`src/rtl/lcb_tx_sequencer.sv`:
```
// -----------------------------------------------------------------------------
// lcb_tx_sequencer
//
// Frame-level controller for the LCB answer path. A rising edge on rq_i turns
// the RS485 transceiver around to transmit, holds the line for a pre-guard
// period, walks the answer ROM from address 0 to FRAME_LEN-1 handing every byte
// to the byte-level UART transmitter, waits a post-guard period after the last
// byte and then releases the bus back to receive.
//
// Parameters
//   ADDR_W      answer ROM address width
//   FRAME_LEN   bytes per answer frame (1 .. 2**ADDR_W)
//   PRE_GUARD   clocks in the pre-guard state before the first byte (>= 1)
//   POST_GUARD  clocks after the last byte completes before dir_tx_o drops (>= 1)
//
// Ports
//   clk_i       transmit clock, all logic on the rising edge
//   rst_i       synchronous active-high reset
//   rq_i        answer request; one frame per rising edge
//   rom_addr_o  answer ROM address
//   rom_data_i  registered ROM data, valid one clock after rom_addr_o changes
//   tx_ready_i  UART idle; falls the clock after tx_start_o, rises after stop bit
//   tx_start_o  one-clock pulse, UART loads tx_data_o
//   tx_data_o   byte to send, stable from one tx_start_o until the next
//   dir_tx_o    RS485 driver enable
//   dir_rx_o    RS485 receiver enable, active-low, always equal to dir_tx_o
//   busy_o      high in every state except idle
//   overrun_o   one-clock pulse: a request edge arrived while busy
// -----------------------------------------------------------------------------
module lcb_tx_sequencer #(
    parameter int ADDR_W     = 5,
    parameter int FRAME_LEN  = 20,
    parameter int PRE_GUARD  = 8,
    parameter int POST_GUARD = 16
) (
    input  logic              clk_i,
    input  logic              rst_i,
    input  logic              rq_i,
    output logic [ADDR_W-1:0] rom_addr_o,
    input  logic [7:0]        rom_data_i,
    input  logic              tx_ready_i,
    output logic              tx_start_o,
    output logic [7:0]        tx_data_o,
    output logic              dir_tx_o,
    output logic              dir_rx_o,
    output logic              busy_o,
    output logic              overrun_o
);

    // One counter serves both guard periods, so it is sized for the longer one.
    localparam int GUARD_MAX = (PRE_GUARD > POST_GUARD) ? PRE_GUARD : POST_GUARD;
    localparam int CNT_W     = $clog2(GUARD_MAX + 1);

    localparam logic [CNT_W-1:0]  PRE_LAST  = CNT_W'(PRE_GUARD - 1);
    localparam logic [CNT_W-1:0]  POST_LAST = CNT_W'(POST_GUARD - 1);
    localparam logic [ADDR_W-1:0] ADDR_LAST = ADDR_W'(FRAME_LEN - 1);

    // Elaboration-time parameter sanity checks.
    if (FRAME_LEN < 1 || FRAME_LEN > (2 ** ADDR_W)) begin : g_bad_frame_len
        $error("lcb_tx_sequencer: FRAME_LEN must be in 1 .. 2**ADDR_W");
    end
    if (PRE_GUARD < 1) begin : g_bad_pre_guard
        $error("lcb_tx_sequencer: PRE_GUARD must be at least 1");
    end
    if (POST_GUARD < 1) begin : g_bad_post_guard
        $error("lcb_tx_sequencer: POST_GUARD must be at least 1");
    end

    typedef enum logic [2:0] {
        S_IDLE,   // bus released, waiting for a request edge
        S_PRE,    // driver enabled, pre-guard running
        S_FETCH,  // ROM address settling into registered ROM data
        S_LOAD,   // waiting for the UART to accept the byte
        S_SEND,   // byte in flight, waiting for the UART to finish it
        S_POST    // last byte done, post-guard running
    } state_e;

    state_e              state_q,    state_d;
    logic [CNT_W-1:0]    cnt_q,      cnt_d;
    logic                rq_q;
    logic [ADDR_W-1:0]   rom_addr_q, rom_addr_d;
    logic                tx_start_q, tx_start_d;
    logic [7:0]          tx_data_q,  tx_data_d;
    logic                dir_tx_q,   dir_tx_d;
    logic                overrun_q,  overrun_d;

    logic                rq_edge;

    // A level held high produces a single edge, hence a single frame.
    assign rq_edge = rq_i & ~rq_q;

    // -------------------------------------------------------------------------
    // State and output registers
    // -------------------------------------------------------------------------
    // NOTE: sequential state uses non-blocking assignments so every register
    // samples the pre-edge value of every other register, independent of the
    // order the statements are written in.
    always_ff @(posedge clk_i) begin
        if (rst_i) begin
            state_q    <= S_IDLE;
            cnt_q      <= '0;
            rq_q       <= 1'b0;
            rom_addr_q <= '0;
            tx_start_q <= 1'b0;
            tx_data_q  <= '0;
            dir_tx_q   <= 1'b0;
            overrun_q  <= 1'b0;
        end else begin
            state_q    <= state_d;
            cnt_q      <= cnt_d;
            rq_q       <= rq_i;
            rom_addr_q <= rom_addr_d;
            tx_start_q <= tx_start_d;
            tx_data_q  <= tx_data_d;
            dir_tx_q   <= dir_tx_d;
            overrun_q  <= overrun_d;
        end
    end

    // -------------------------------------------------------------------------
    // Next-state and next-output logic
    // -------------------------------------------------------------------------
    // NOTE: every signal driven here gets a default before the case statement;
    // a path that skipped an assignment would otherwise infer a latch.
    always_comb begin
        state_d    = state_q;
        cnt_d      = cnt_q;
        rom_addr_d = rom_addr_q;
        tx_start_d = 1'b0;
        tx_data_d  = tx_data_q;
        dir_tx_d   = dir_tx_q;
        // Requests are neither queued nor restart a frame; they only flag.
        // This includes the clock on which POST hands back to IDLE.
        overrun_d  = rq_edge && (state_q != S_IDLE);

        unique case (state_q)
            S_IDLE: begin
                dir_tx_d = 1'b0;
                if (rq_edge) begin
                    rom_addr_d = '0;
                    cnt_d      = '0;
                    dir_tx_d   = 1'b1;
                    state_d    = S_PRE;
                end
            end

            S_PRE: begin
                if (cnt_q == PRE_LAST) begin
                    cnt_d   = '0;
                    state_d = S_FETCH;
                end else begin
                    cnt_d = cnt_q + 1'b1;
                end
            end

            S_FETCH: begin
                state_d = S_LOAD;
            end

            S_LOAD: begin
                if (tx_ready_i) begin
                    tx_start_d = 1'b1;
                    tx_data_d  = rom_data_i;
                    state_d    = S_SEND;
                end
            end

            S_SEND: begin
                // tx_start_q is high only on the first SEND clock, which is the
                // clock where tx_ready_i still shows the pre-start idle level.
                if (!tx_start_q && tx_ready_i) begin
                    if (rom_addr_q == ADDR_LAST) begin
                        cnt_d   = '0;
                        state_d = S_POST;
                    end else begin
                        rom_addr_d = rom_addr_q + 1'b1;
                        state_d    = S_FETCH;
                    end
                end
            end

            S_POST: begin
                if (cnt_q == POST_LAST) begin
                    cnt_d      = '0;
                    dir_tx_d   = 1'b0;
                    rom_addr_d = '0;
                    state_d    = S_IDLE;
                end else begin
                    cnt_d = cnt_q + 1'b1;
                end
            end

            default: begin
                // Unreachable encodings fall back to a released bus.
                cnt_d      = '0;
                dir_tx_d   = 1'b0;
                rom_addr_d = '0;
                state_d    = S_IDLE;
            end
        endcase
    end

    // -------------------------------------------------------------------------
    // Outputs
    // -------------------------------------------------------------------------
    assign rom_addr_o = rom_addr_q;
    assign tx_start_o = tx_start_q;
    assign tx_data_o  = tx_data_q;
    assign dir_tx_o   = dir_tx_q;
    // Receiver enable is active-low, so tying it to the driver enable keeps
    // the receiver off exactly while the node drives the bus.
    assign dir_rx_o   = dir_tx_q;
    assign busy_o     = (state_q != S_IDLE);
    assign overrun_o  = overrun_q;

endmodule

```
`config.mk`:
```
export PLATFORM = asap7
export DESIGN_NAME = lcb_tx_sequencer
export DESIGN_NICKNAME = d
export VERILOG_FILES = /design/src/rtl/lcb_tx_sequencer.sv
export SDC_FILE = /design/constraint.sdc
export NUM_CORES = 1
export LEC_CHECK = 0
export BUFFER_PORTS_ARGS = -buffer_cell BUFx2_ASAP7_75t_R
export CORE_MARGIN = 1
export CORE_UTILIZATION = 42
export CORNER = TC
export CTS_BUF_LIST = BUFx8_ASAP7_75t_R BUFx16f_ASAP7_75t_R
export CTS_CLUSTER_DIAMETER = 5
export DETAILED_ROUTE_END_ITERATION = 8
export PLACE_DENSITY = 0.69
export SLEW_MARGIN = 20
export SYNTH_ARGS = -nofsm -noshare
export SYNTH_HDL_FRONTEND = slang
export SYNTH_SLANG_ARGS = --single-unit
```
`constraint.sdc`:
```
# times in ps, capacitances in fF
create_clock -name clk_i -period 335 [get_ports clk_i]
set_input_delay 0 -clock clk_i [delete_from_list [all_inputs] [get_ports clk_i]]
set_output_delay 0 -clock clk_i [all_outputs]
set_load 5 [all_outputs]
```
`asap7_excerpts/config.mk`:
```
# Excerpt of asap7/config.mk
# The design's config.mk overrides what is set with ?=.
export DONT_USE_CELLS          = *x1p*_ASAP7* *xp*_ASAP7*
export DONT_USE_CELLS          += SDF* ICG*
export MIN_ROUTING_LAYER       ?= M2
export MIN_CLK_ROUTING_LAYER   ?= M4
export MAX_ROUTING_LAYER       ?= M7
```
`asap7_excerpts/tech.lef`:
```
# Excerpt of asap7/lef/asap7_tech_1x_201209.lef
LAYER M1
  TYPE ROUTING ;
  DIRECTION VERTICAL ;
  PITCH 0.036 ;
  WIDTH 0.018 ;
END M1
LAYER M2
  TYPE ROUTING ;
  DIRECTION HORIZONTAL ;
  WIDTH 0.018 ;
  PITCH 0.045 0.036 ;
END M2
LAYER M3
  TYPE ROUTING ;
  DIRECTION VERTICAL ;
  PITCH 0.036 ;
  WIDTH 0.018 ;
END M3
LAYER M4
  TYPE ROUTING ;
  DIRECTION HORIZONTAL ;
  PITCH 0.048 ;
  WIDTH 0.024 ;
END M4
LAYER M5
  TYPE ROUTING ;
  DIRECTION VERTICAL ;
  PITCH 0.048 ;
  WIDTH 0.024 ;
END M5
LAYER M6
  TYPE ROUTING ;
  DIRECTION HORIZONTAL ;
  PITCH 0.064 ;
  WIDTH 0.032 ;
END M6
LAYER M7
  TYPE ROUTING ;
  DIRECTION VERTICAL ;
  PITCH 0.064 ;
  WIDTH 0.032 ;
  TYPE ROUTING ;
  DIRECTION VERTICAL ;
END M7
# Excerpt of asap7/lef/asap7sc7p5t_28_R_1x_220121a.lef
SITE asap7sc7p5t
  CLASS CORE ;
  SIZE 0.054 BY 0.270 ;
END asap7sc7p5t
```
`asap7_excerpts/setRC.tcl`:
```
# Excerpt of asap7/setRC.tcl
# Resistance in kohm and capacitance in fF, per um of wire. Final timing uses extracted values instead.
set_layer_rc -layer M2 -resistance 4.62311E-02 -capacitance 1.84542E-01
set_layer_rc -layer M3 -resistance 3.63251E-02 -capacitance 1.53955E-01
set_layer_rc -layer M4 -resistance 2.03083E-02 -capacitance 1.89434E-01
set_layer_rc -layer M5 -resistance 1.93005E-02 -capacitance 1.71593E-01
set_layer_rc -layer M6 -resistance 1.18619E-02 -capacitance 1.76146E-01
set_layer_rc -layer M7 -resistance 1.25311E-02 -capacitance 1.47030E-01
set_wire_rc -signal -resistance 3.23151E-02 -capacitance 1.73323E-01
set_wire_rc -clock -resistance 5.13971E-02 -capacitance 1.44549E-01
```
`asap7_excerpts/cells.lib`:
```
/* An excerpt, not the whole library; the values are those that the flow read. It holds, for a
   selection of cell families, the type with the most total area after synthesis of the first run.
   It also covers part of the worst setup path after layout of the first run. Delay tables are given
   for some arcs of that path. Units and nominal conditions, the same in each file, are given once.
   Everything else is left out. */
/* asap7/lib/NLDM/asap7sc7p5t_AO_RVT_TT_nldm_211120.lib.gz */
library (asap7sc7p5t_AO_RVT_TT_nldm_211120) {
  delay_model : table_lookup;
  capacitive_load_unit (1,ff);
  leakage_power_unit : "1pW";
  time_unit : "1ps";
  voltage_unit : "1V";
  input_threshold_pct_fall : 50;
  input_threshold_pct_rise : 50;
  nom_temperature : 25;
  nom_voltage : 0.7;
  output_threshold_pct_fall : 50;
  output_threshold_pct_rise : 50;
  slew_lower_threshold_pct_fall : 10;
  slew_lower_threshold_pct_rise : 10;
  slew_upper_threshold_pct_fall : 90;
  slew_upper_threshold_pct_rise : 90;
  operating_conditions (PVT_0P7V_25C) {
    process : 1;
    temperature : 25;
    voltage : 0.7;
  }
  lu_table_template (delay_template_7x7_x1) {
    variable_1 : input_net_transition;
    variable_2 : total_output_net_capacitance;
  }
  cell (AO21x1_ASAP7_75t_R) {
    area : 0.08748;
    pin (Y) {
      direction : output;
      function : "(A1 * A2) + (B)";
      max_capacitance : 46.08;
      timing () {
        related_pin : "A2";
        timing_sense : positive_unate;
        timing_type : combinational;
        cell_fall (delay_template_7x7_x1) {
          index_1 ("5, 10, 20, 40, 80, 160, 320");
          index_2 ("0.72, 1.44, 2.88, 5.76, 11.52, 23.04, 46.08");
          values ( \
            "18.8993, 21.9158, 27.1458, 36.7926, 55.5609, 92.9036, 167.492", \
            "20.3209, 23.341, 28.467, 38.1198, 56.8965, 94.2451, 168.837", \
            "23.3386, 26.3504, 31.5679, 41.2373, 60.0472, 97.4092, 171.982", \
            "28.2761, 31.4172, 36.8163, 46.514, 65.2414, 102.576, 177.176", \
            "35.1346, 38.3814, 43.853, 53.7463, 72.7057, 110.02, 184.604", \
            "44.605, 48.0888, 53.7249, 63.6852, 82.6602, 120.276, 195.039", \
            "57.8188, 61.7924, 67.9445, 78.1838, 97.1148, 134.594, 209.28" \
          );
        }
      }
    }
    pin (A1) {
      direction : input;
      capacitance : 0.556025;
      rise_capacitance : 0.556025;
      fall_capacitance : 0.547479;
    }
    pin (A2) {
      direction : input;
      capacitance : 0.57002;
      rise_capacitance : 0.57002;
      fall_capacitance : 0.56961;
    }
    pin (B) {
      direction : input;
      capacitance : 0.570737;
      rise_capacitance : 0.56451;
      fall_capacitance : 0.570737;
    }
  }
}
/* asap7/lib/NLDM/asap7sc7p5t_INVBUF_RVT_TT_nldm_220122.lib.gz */
library (asap7sc7p5t_INVBUF_RVT_TT_nldm_211120) {
  cell (INVx1_ASAP7_75t_R) {
    area : 0.04374;
    leakage_power () {
      value : 51.1588;
    }
    pin (Y) {
      direction : output;
      function : "!A";
      max_capacitance : 46.08;
    }
    pin (A) {
      direction : input;
      capacitance : 0.619928;
      rise_capacitance : 0.619928;
      fall_capacitance : 0.619647;
    }
  }
}
/* asap7/lib/NLDM/asap7sc7p5t_OA_RVT_TT_nldm_211120.lib.gz */
library (asap7sc7p5t_OA_RVT_TT_nldm_211120) {
  cell (OA211x2_ASAP7_75t_R) {
    area : 0.11664;
    leakage_power () {
      value : 158.446;
    }
    pin (Y) {
      direction : output;
      function : "(A1 * B * C) + (A2 * B * C)";
      max_capacitance : 92.16;
    }
    pin (A1) {
      direction : input;
      capacitance : 0.488092;
      rise_capacitance : 0.483123;
      fall_capacitance : 0.488092;
    }
    pin (A2) {
      direction : input;
      capacitance : 0.516908;
      rise_capacitance : 0.516651;
      fall_capacitance : 0.516908;
    }
    pin (B) {
      direction : input;
      capacitance : 0.393812;
      rise_capacitance : 0.393812;
      fall_capacitance : 0.387549;
    }
    pin (C) {
      direction : input;
      capacitance : 0.404454;
      rise_capacitance : 0.404454;
      fall_capacitance : 0.395856;
    }
  }
}
/* asap7/lib/NLDM/asap7sc7p5t_SEQ_RVT_TT_nldm_220123.lib */
library (asap7sc7p5t_SEQ_RVT_TT_nldm_220123) {
  lu_table_template (delay_template_7x7) {
    variable_1 : input_net_transition;
    variable_2 : total_output_net_capacitance;
  }
  cell (DFFHQNx1_ASAP7_75t_R) {
    area : 0.2916;
    leakage_power () {
      value : 229.737;
    }
    pin (QN) {
      direction : output;
      function : "IQN";
      max_capacitance : 46.08;
      timing () {
        related_pin : "CLK";
        timing_sense : non_unate;
        timing_type : rising_edge;
        cell_rise (delay_template_7x7) {
          index_1 ("5, 10, 20, 40, 80, 160, 320");
          index_2 ("0.72, 1.44, 2.88, 5.76, 11.52, 23.04, 46.08");
          values ( \
            "46.8856, 51.7585, 59.6949, 73.0025, 96.6372, 142.289, 233.065", \
            "48.6113, 53.4897, 61.4278, 74.7336, 98.3684, 144.016, 234.801", \
            "51.8696, 56.7494, 64.6866, 77.9935, 101.628, 147.28, 238.056", \
            "57.2704, 62.1524, 70.0953, 83.3979, 107.046, 152.682, 243.462", \
            "64.7174, 69.5804, 77.5282, 90.8352, 114.478, 160.117, 250.894", \
            "74.8327, 79.7006, 87.6505, 100.964, 124.6, 170.263, 261.046", \
            "88.0252, 92.9301, 100.866, 114.184, 137.832, 183.475, 274.383" \
          );
        }
      }
    }
    pin (CLK) {
      direction : input;
      capacitance : 0.474736;
      rise_capacitance : 0.474467;
      fall_capacitance : 0.474736;
    }
    pin (D) {
      direction : input;
      capacitance : 0.558822;
      rise_capacitance : 0.558822;
      fall_capacitance : 0.555706;
    }
    ff (IQN,IQNN) {
      clocked_on : "CLK";
      next_state : "!D";
    }
  }
}
/* asap7/lib/NLDM/asap7sc7p5t_SIMPLE_RVT_TT_nldm_211120.lib.gz */
library (asap7sc7p5t_SIMPLE_RVT_TT_nldm_211120) {
  cell (NAND2x1_ASAP7_75t_R) {
    area : 0.08748;
    leakage_power () {
      value : 91.2355;
    }
    pin (Y) {
      direction : output;
      function : "(!A) + (!B)";
      max_capacitance : 46.08;
    }
    pin (A) {
      direction : input;
      capacitance : 0.990183;
      rise_capacitance : 0.990183;
      fall_capacitance : 0.953971;
    }
    pin (B) {
      direction : input;
      capacitance : 0.990331;
      rise_capacitance : 0.988843;
      fall_capacitance : 0.990331;
    }
  }
}
```
==> Cells and area after synthesis of the first run, for the excerpt's cell types <==
{ "synth_cells_by_type": {"columns": ["cell_type", "count", "total_area_um2"], "rows": [
  ["DFFHQNx1", 25, 7.290],
  ["OA211x2", 14, 1.633],
  ["NAND2x1", 14, 1.225],
  ["INVx1", 21, 0.919],
  ["AO21x1", 8, 0.700],
  ["types not in the excerpt (24)", 75, 8.048],
  ["total", 157, 19.814]
]} }

==> Worst setup path after layout of the first run, arc by arc <==
Extracted parasitics: loads include the wires, and delays are computed at the effective capacitance, not at the whole load.
{ "layout_path_start": {"kind": "register to register", "launch_clock_arrival_ps": 45.9} }
{ "layout_path_arcs": {"columns": ["cell_type", "arc", "edge_in_out", "wire_delay_in_ps", "input_transition_ps", "load_fF", "cell_delay_ps"], "rows": [
  ["DFFHQNx1", "CLK to QN", "rise to rise", 0.0, 18.7, 7.26, 83.3],
  ["NAND2x2", "B to Y", "rise to fall", 1.0, 76.1, 5.03, 27.0],
  ["OR3x1", "B to Y", "fall to fall", 0.6, 35.0, 2.19, 41.0],
  ["OA211x2", "C to Y", "fall to fall", 0.1, 22.6, 8.23, 57.5],
  ["AO21x1", "A2 to Y", "fall to fall", 1.4, 40.6, 0.58, 27.8],
  ["OA211x2", "B to Y", "fall to fall", 0.1, 9.7, 0.69, 34.6]
]} }
{ "layout_capture": {"arrival_ps": 320.3, "required_time_ps": 376.9, "path_slack_ps": 56.6} }

==> results.yml, run 1 <==
status:
  status: "completed"
place:
  portBuffers: 29
  place_ws_ps: 60.24
  dpl.hpwl_um: 274.3
  gp_congestion: 0.5061
sta:
  worst_slew_margin_rel_pct: 62.15
  clock.fmax_mhz: 3593
  worstMarginPinSlew_ps: 121.1
  post-route-min-period_ps: 278.4
  clock_skew_ps: 2.447
  fin_ws_ps: 56.64
  fin_tns_setup_ps: 0
  hold_violations: 0
  setup_viol: 0
  fin_crit_sh_pct: 83.09
  rsz0062_at_grt: "false"
  drv_slew: 0
  hold-worst-slack_ps: 1.092
logic_synthesis:
  synth_nets: 169
  ys_types: 29
  ys_warn_count: 1
  synthFlopType: "DFFHQNx1"
  yosys-top-cells-count: "25 x DFFHQNx1, 21 x INVx1, 14 x NAND2x1, 14 x OA211x2"
  ys_seq_area_share_pct: 36.79
  synth_top_area_share_pct: 36.79
  synth_area_leaders: "DFFHQNx1 37%, OA211x2 8.2%, NAND2x1 6.2%"
  ys_ff_latch: 25
  syn_area_um2: 19.81
  syn_area_per_cell_um2: 0.1262
  synth_largest_area_cell: "DFFHQNx1"
  synthArstFlopShare_pct: 0
  synthCells: 157
  synth_most_common_cell: "DFFHQNx1"
hold_path:
  worstHoldPathCells: 3
  hp-start: "rom_data_i[3]"
  hold_class: "in -> reg"
  holdPathEnd: "tx_data_o[3]"
routing:
  first_pass_iters: 2
  wl_per_cell_um: 1.537
  vias: 1477
  antenna_left: 0
  drc: 0
  top_layer: "M5"
  wirelength_um: 375
  drt_iter0_markers: 37
  wl_m2_um: 141
  wl_m3_um: 188
  vias_per_cell: 6.053
  route.m4.wl_um: 25
setup_path:
  worst-r2r-cell-count: 5
  crit_fanout: 9
  critPathLaunchType: "flip-flop"
  cp.arrival_ps: 320
  r2r-start: "state_q[1]"
  cp-startpoint: "state_q[1]"
  rr_endpoint: "rom_addr_o[0]"
  path_class: "reg -> reg"
  reg2reg_slack_ps: 57
  crit_required_ps: 377
  critPathCaptureType: "flip-flop"
floorplan:
  die_h_um: 8.868
  die_w_um: 8.868
  die_area_um2: 78.64
  initial_core_util_pct: 43.14
  core_area_um2: 45.93
  io_pins: 30
  core.rowCount: 25
clock_network:
  clock-sinks: 25
  cts_buffer_depth: 2
  cts_resized: 0
  cts_root_buffer: "BUFx8"
  htree_levels: 1
  clk_latency_ps: 47
  post-cts-setup-buffers: 0
  clk_pin_slew_worst_paths_ps: 19
  cts_buffers: 3
  cts_tree: "done"
power_and_ir_drop:
  finalPower_mw: 0.2333
  powerDensity_mw_per_mm2: 9612
  p_leak_nw: 21.60
  ir_drop_v: 0.002335
layout:
  fin_nets: 207
  syn_to_final_growth_pct: 22.52
  post-route-util_pct: 52.86
  diodes: 0
  drive_gt1_share_pct: 42.78
flow_run:
  maxCapViolations: 0
grt:
  grt_pass1_wl_um: 633
  grt_pass1_vias: 1489
  grt_use_total_pct: 6.161
  grt.overflow.total: 0
  grt_max_degree: 21
## repair_timing
| action | 4_1_cts | 5_1_grt |
|---|---|---|
| hold buffers | 14 | 0 |
| setup endpoints to repair | 0 | 0 |
| hold endpoints to repair | 15 | 0 |
## logic make-up after synthesis
logic type             count (synthesis)  share of synthesized area, %
AO/OA/AOI/OAI                         43                         25.68
XOR/XNOR                               1                        0.8094
buffers and inverters                 34                         10.60
AND/OR/NAND/NOR                       54                         26.12
flip-flops                            25                         36.79
## through the flow
| stage | cells | area (µm²) |
|---|---|---|
| 3_3_place_gp | 226 | 22.41 |
| 2_1_floorplan | 157 | 19.81 |
| 5_1_grt | 244 | 24.28 |
| 3_5_place_dp | 226 | 22.41 |
| 4_1_cts | 244 | 24.28 |
| 6_report | 244 | 24.28 |
## routing by layer
| layer | vias up | GRT usage (%) |
|---|---|---|
| M3 | 68 | 12.78 |
| M2 | 773 | 12.42 |
| M7 | - | 0 |
| M6 | 0 | 0 |
| M1 | 612 | - |
| M5 | 0 | 2.879 |
| M4 | 24 | 1.850 |
## how the worst max path moves through the flow
| stage | end | cells after the start |
|---|---|---|
| 6_report | rom_addr_o[0] | 5 |
| 3_3_place_gp | rom_addr_o[2] | 5 |
| 5_1_grt | rom_addr_o[0] | 5 |
| 4_1_cts | rom_addr_o[0] | 5 |
| 3_5_place_dp | rom_addr_o[2] | 5 |
| 2_1_floorplan | tx_data_o[4] | 7 |
## placed cells by master (no fill, tap or decap)
cell      Yosys  routed
NOR3x1        2       2
OAI21x1       4       4
AND2x2        5       5
NAND2x1      14      14
AO21x1        8       8
AO22x1        1       1
AO32x1        2       2
INVx1        21      21
OA21x2        6       6
XNOR2x2       1       1
BUFx2         5      43
AOI21x1       2       2
INVx2         2       2
OR3x1         5       5
AO211x2       1       1
AND5x1        2       2
NOR2x1        8       8
OA211x2      14      14
BUFx3         3       1
BUFx8         0       3
AND4x1        4       4
AOI211x1      4       4
NAND2x2       1       1
AND3x1        6       6
OA22x2        1       1
OR2x2         4       4
NAND3x1       1       1
BUFx16f       0       1
DFFHQNx1     25      25
OR5x1         2       2
## critical path: stages, from the launching register on
cell	delay [ps]
DFFHQNx1	83
NAND2x2	27
OR3x1	41
OA211x2	57
AO21x1	28
OA211x2	35
## flip-flops by register name, summed over array words and instances (netlist names)
register and flops:
overrun_o 1, rq_q 1, dir_rx_o 1, state_q 3
tx_data_o 8, cnt_q 5, rom_addr_o 5, tx_start_o 1
## where the power goes
| group | switching, mW | total (mW) | leakage [nW] | internal [mW] |
|---|---|---|---|---|
| Sequential | 0.00529 | 0.0996 | 5.51 | 0.0943 |
| Combinational | 0.0292 | 0.0527 | 14.9 | 0.0234 |
| Clock | 0.0302 | 0.0811 | 1.23 | 0.0508 |
| Total | 0.0647 | 0.233 | 21.6 | 0.169 |
## layout make-up
class	instances	area, µm²
Tap cell	50	1.458
Timing Repair Buffer	44	3.222
Sequential cell	25	7.290
Clock buffer	4	0.8456
Inverter	23	1.035
Fill cell	230	21.65
Multi-Input combinational cell	98	10.42
No activity file was read; power rests on OpenSTA's default activity.
==> inputs of run 2 (changes only) <==
--- a/config.mk
+++ b/config.mk
@@ -12,7 +12,7 @@
 export CTS_BUF_LIST = BUFx8_ASAP7_75t_R BUFx16f_ASAP7_75t_R
 export CTS_CLUSTER_DIAMETER = 5
 export DETAILED_ROUTE_END_ITERATION = 8
-export PLACE_DENSITY = 0.69
+export PLACE_DENSITY = 0.71
 export SLEW_MARGIN = 20
 export SYNTH_ARGS = -nofsm -noshare
 export SYNTH_HDL_FRONTEND = slang
==> constraint.sdc (replaced) <==
# times in ps, capacitances in fF
create_clock -name clk_i -period 238 [get_ports clk_i]
set_input_delay 0 -clock clk_i [delete_from_list [all_inputs] [get_ports clk_i]]
set_output_delay 0 -clock clk_i [all_outputs]
set_load 5 [all_outputs]
==> run 2 against run 1 <==
Against the previous run:
- the run now ends with hold timing, setup timing unresolved
- die area is the same
- register-to-register slack lost 68 ps
- power grew 36%
- sequential power grew 39%
- via count grew 11%
- combinational power grew 84%
==> results.yml, run 2 (synthesis gave the netlist of run 1 again) <==
sta:
  worstMarginPinSlew_ps: 128.9
  hold_violations: 3
  clock_skew_ps: 1.730
  fin_ws_ps: -11.00
  worst_slew_margin_rel_pct: 59.72
  post-route-min-period_ps: 249.0
  clock.fmax_mhz: 4016
  drv_slew: 0
  setup_viol: 7
  hold-worst-slack_ps: -0.9078
  fin_crit_sh_pct: 104.6
  rsz0062_at_grt: "true"
grt:
  grt.overflow.total: 0
  grt_use_total_pct: 6.534
  grt_max_degree: 21
  grt_pass1_vias: 1668
  grt_pass1_wl_um: 670
setup_path:
  rr_endpoint: "state_q[1]"
  cp.arrival_ps: 293
  critPathCapture: "state_q[1]"
  path_class: "reg -> reg"
  cp-startpoint: "state_q[1]"
  reg2reg_slack_ps: -11
  r2r-start: "state_q[1]"
  crit_required_ps: 282
  crit_fanout: 4
  critPathCaptureType: "flip-flop"
  critPathLaunchType: "flip-flop"
  worst-r2r-cell-count: 6
clock_network:
  clk_latency_ps: 46
  cts_buffers: 3
  clk_pin_slew_worst_paths_ps: 17
  cts_tree: "done"
  htree_levels: 1
  clock-sinks: 25
  cts_root_buffer: "BUFx8"
  cts_buffer_depth: 2
routing:
  top_layer: "M5"
  route.m4.wl_um: 32
  wl_m3_um: 209
  first_pass_iters: 2
  drt_iter0_markers: 26
  wirelength_um: 408
  vias_per_cell: 5.945
  wl_per_cell_um: 1.484
  vias: 1635
  drc: 0
  antenna_left: 0
  wl_m2_um: 142
layout:
  drive_gt1_share_pct: 51.56
  final_cell_mix: "42 x BUFx2, 27 x BUFx3, 25 x DFFHQNx1"
  syn_to_final_growth_pct: 37.09
  fin_area_um2: 27.16
  fillCellCount: 243
  final_common_cell: "BUFx2"
  largest_reg_flops: 8
  diodes: 0
  fin_nets: 238
floorplan:
  core_area_um2: 45.93
  die_w_um: 8.868
  die_area_um2: 78.64
  initial_core_util_pct: 43.14
  core.rowCount: 25
  die_h_um: 8.868
  io_pins: 30
status:
  violations: "hold timing, setup timing"
  status: "finished, violations left"
power_and_ir_drop:
  p_leak_nw: 27.88
  ir_drop_v: 0.003628
  powerDensity_mw_per_mm2: 11720
place:
  portBuffers: 29
  gp_congestion: 0.4914
  place_ws_ps: -8.262
  place_area_um2: 24.99
  dpl.hpwl_um: 298.8
hold_path:
  hold_class: "in -> reg"
flow_run:
  maxCapViolations: 0
## run 2: final cells by class
type                       instances  area [µm²]  share of cell area (%)
sequential                        25       7.290                   26.84
timing repair buffer              74       6.153                   22.65
clock inverter                     1     0.04374                  0.1610
multi-input combinational         99       10.63                   39.13
inverter                          23       1.064                   3.918
clock buffer                       3      0.5249                   1.932
tap                               50       1.458                   5.368
## run 2: report_power, final
| part | internal (mW) | switching [mW] |
|---|---|---|
| logic | 0.0486 | 0.0486 |
| registers | 0.133 | 0.00509 |
| clock network | 0.0439 | 0.0390 |
## run 2: what timing repair did
item	in CTS	in global routing
endpoints found under the hold margin	15	0
cloned	0	1
pin swaps	7	10
setup buffers	2	3
endpoints found under the setup margin	17	18
gates resized for setup	2	1
hold buffers	13	0
## run 2: worst min-delay path by stage
stage	start	endpoint	slack, ps	cells past startpoint
floorplan	rq_i	overrun_o	3	1
global placement	rq_i	overrun_o	25	2
detailed placement	rq_i	overrun_o	26	2
CTS	rst_i	state_q[0]	0.1	3
global route	rst_i	tx_start_o	1	3
finish	rst_i	state_q[0]	-0.9	3
## run 2: worst max-delay path: stages (launching register included)
cell and delay [ps]:
DFFHQNx1 72, NAND2x2 17, OR3x1 37, BUFx3 22, OA211x2 37, OA211x2 36
OA21x2 24
## run 2: metal layers
layer	track usage (%)	vias up
M7	0	-
M6	0	0
M5	2.658	0
M4	2.220	25
M3	14.20	70
M2	12.53	863
M1	-	677
## run 2: per-stage QoR
| step | power [mW] | util, % | setup TNS, ps | instances |
|---|---|---|---|---|
| floorplan | 0.2089 | - | -93.11 | 157 |
| global placement | 0.2300 | 54.41 | -65.22 | 252 |
| detailed placement | 0.2308 | 54.41 | -98.94 | 252 |
| CTS | 0.3156 | 58.29 | -21.71 | 271 |
| global route | 0.3259 | 59.14 | -90.10 | 275 |
| finish | 0.3183 | 59.14 | -33.87 | 275 |
==> inputs of run 3 (changes only) <==
--- a/config.mk
+++ b/config.mk
@@ -12,7 +12,7 @@
 export CTS_BUF_LIST = BUFx8_ASAP7_75t_R BUFx16f_ASAP7_75t_R
 export CTS_CLUSTER_DIAMETER = 5
 export DETAILED_ROUTE_END_ITERATION = 8
-export PLACE_DENSITY = 0.71
+export PLACE_DENSITY = 0.75
 export SLEW_MARGIN = 20
 export SYNTH_ARGS = -nofsm -noshare
 export SYNTH_HDL_FRONTEND = slang
==> run 3 against run 2 <==
Against the previous run:
- the run still ends with hold timing, setup timing unresolved
- non-clock buffer count up 3
- first-iteration DRC count up 3.8%
- clock-buffer cell count did not move
- largest cell class unchanged
==> results.yml, run 3 (synthesis gave the netlist of run 1 again) <==
status:
  status: "finished, violations left"
  violations: "hold timing, setup timing"
clock_network:
  cts_root_buffer: "BUFx8"
  cts_tree: "done"
  cts_buffer_depth: 2
  clk_pin_slew_worst_paths_ps: 17
  clock-sinks: 25
  htree_levels: 1
  cts_buffers: 3
  clk_latency_ps: 46
setup_path:
  crit_path_frequent_cell: "BUFx3"
  path_class: "reg -> reg"
  path_delay_family: "flip-flops"
  path_cells: "BUFx3 > OR3x1 > BUFx3 > OR2x2 > OA211x2 > OA21x2"
  critPathCaptureType: "flip-flop"
  reg2reg_slack_ps: -7
  max_stage_delay_ps: 68
  cp.arrival_ps: 289
  crit_buf_inv: 2
  crit_required_ps: 282
  critPathLaunchType: "flip-flop"
  slowest_stage: "DFFHQNx1"
  crit_fanout: 4
floorplan:
  die_h_um: 8.868
  core.rowCount: 25
  die_w_um: 8.868
  io_pins: 30
  die_area_um2: 78.64
  initial_core_util_pct: 43.14
  core_area_um2: 45.93
layout:
  final_cell_mix: "41 x BUFx2, 30 x BUFx3, 25 x DFFHQNx1"
  fillCellCount: 247
  fin_nets: 240
  stdcell_count: 277
  regArea_um2: 7.290
  final_common_cell: "BUFx2"
  drive_gt1_share_pct: 52.42
  syn_to_final_growth_pct: 38.34
  largest_reg_flops: 8
  multiInputGateArea_um2: 10.54
  diodes: 0
flow_run:
  maxCapViolations: 0
routing:
  vias: 1640
  wirelength_um: 405
  antenna_left: 0
  drc: 0
  wl_per_cell_um: 1.462
  vias_per_cell: 5.921
  drt_iter0_markers: 27
  first_pass_iters: 2
hold_path:
  hold_class: "in -> reg"
grt:
  grt.overflow.total: 0
  grt_pass1_wl_um: 680
  grt_max_degree: 21
  grt_use_total_pct: 6.802
  grt_pass1_vias: 1605
power_and_ir_drop:
  p_leak_nw: 28.66
  finalPower_mw: 0.3211
  p_int_mw: 0.2276
  swShare_pct: 29.10
  pwr-share-clk_pct: 26.3
  ir_drop_v: 0.003096
  p_comb_share_pct: 30.8
  powerDensity_mw_per_mm2: 11710
  p_switching_mw: 0.09342
  seq_power_share_pct: 42.9
sta:
  fin_tns_setup_ps: -27.12
  setup_viol: 6
  hold_violations: 1
  rsz0062_at_grt: "true"
  hold-worst-slack_ps: -1.220
  clock_skew_ps: 2.199
  worst_slew_margin_rel_pct: 59.96
  drv_slew: 0
  post-route-min-period_ps: 244.8
  clock.fmax_mhz: 4084
  fin_crit_sh_pct: 102.9
  worstMarginPinSlew_ps: 128.1
  fin_ws_ps: -6.841
place:
  dpl.hpwl_um: 300.4
  dp_cells: 255
  place_ws_ps: -11.35
  gp_congestion: 0.4844
  portBuffers: 29
[run 3: cell type report]
class | count | area share, %
multi-input combinational | 98 | 38.46
inverter | 23 | 3.830
clock buffer | 3 | 1.915
timing repair buffer | 77 | 23.67
tap | 50 | 5.319
sequential | 25 | 26.60
clock inverter | 1 | 0.2128
[run 3: repair_timing]
action / in CTS / in global routing
cloned: 0 / 0
pin swaps: 7 / 2
endpoints found under the setup margin: 16 / 19
hold buffers: 12 / 0
setup buffers: 4 / 2
resized for setup: 1 / 3
hold endpoints to repair: 15 / 0
[run 3: path summary, 6_finish.rpt]
kind              start         end  depth (start not counted)
max          state_q[1]  state_q[1]                          6
min               rst_i    cnt_q[2]                          3
max reg2reg  state_q[1]  state_q[1]                          6
min reg2reg        rq_q   overrun_o                          1
[run 3: metal layers]
metal	routed length (µm)	up-vias	GRT usage (%)	share of wire, %
M7	0	-	0	0
M6	0	0	0	0
M5	22	0	3.433	5.4
M4	27	24	1.638	6.7
M3	195	78	13.55	48
M2	160	860	14.50	40
M1	-	678	-	-
[run 3: worst min-delay path, cell delays in order]
cell and delay, ps:
BUFx2 13, BUFx2 30, AOI211x1 15
[run 3: stage by stage]
step	instance area, µm²	utilization (%)
global route	27.41	59.68
finish	27.41	59.68
global placement	25.19	54.86
detailed placement	25.19	54.86
floorplan	19.93	-
CTS	27.09	58.98
[run 3: power by group through the flow]
stage,combinational [mW],sequential [mW],clock [mW]
finish,0.0988,0.138,0.0844
global placement,0.0861,0.142,0
floorplan,0.0678,0.141,0
global route,0.103,0.138,0.0896
detailed placement,0.0870,0.142,0
CTS,0.0972,0.138,0.0857
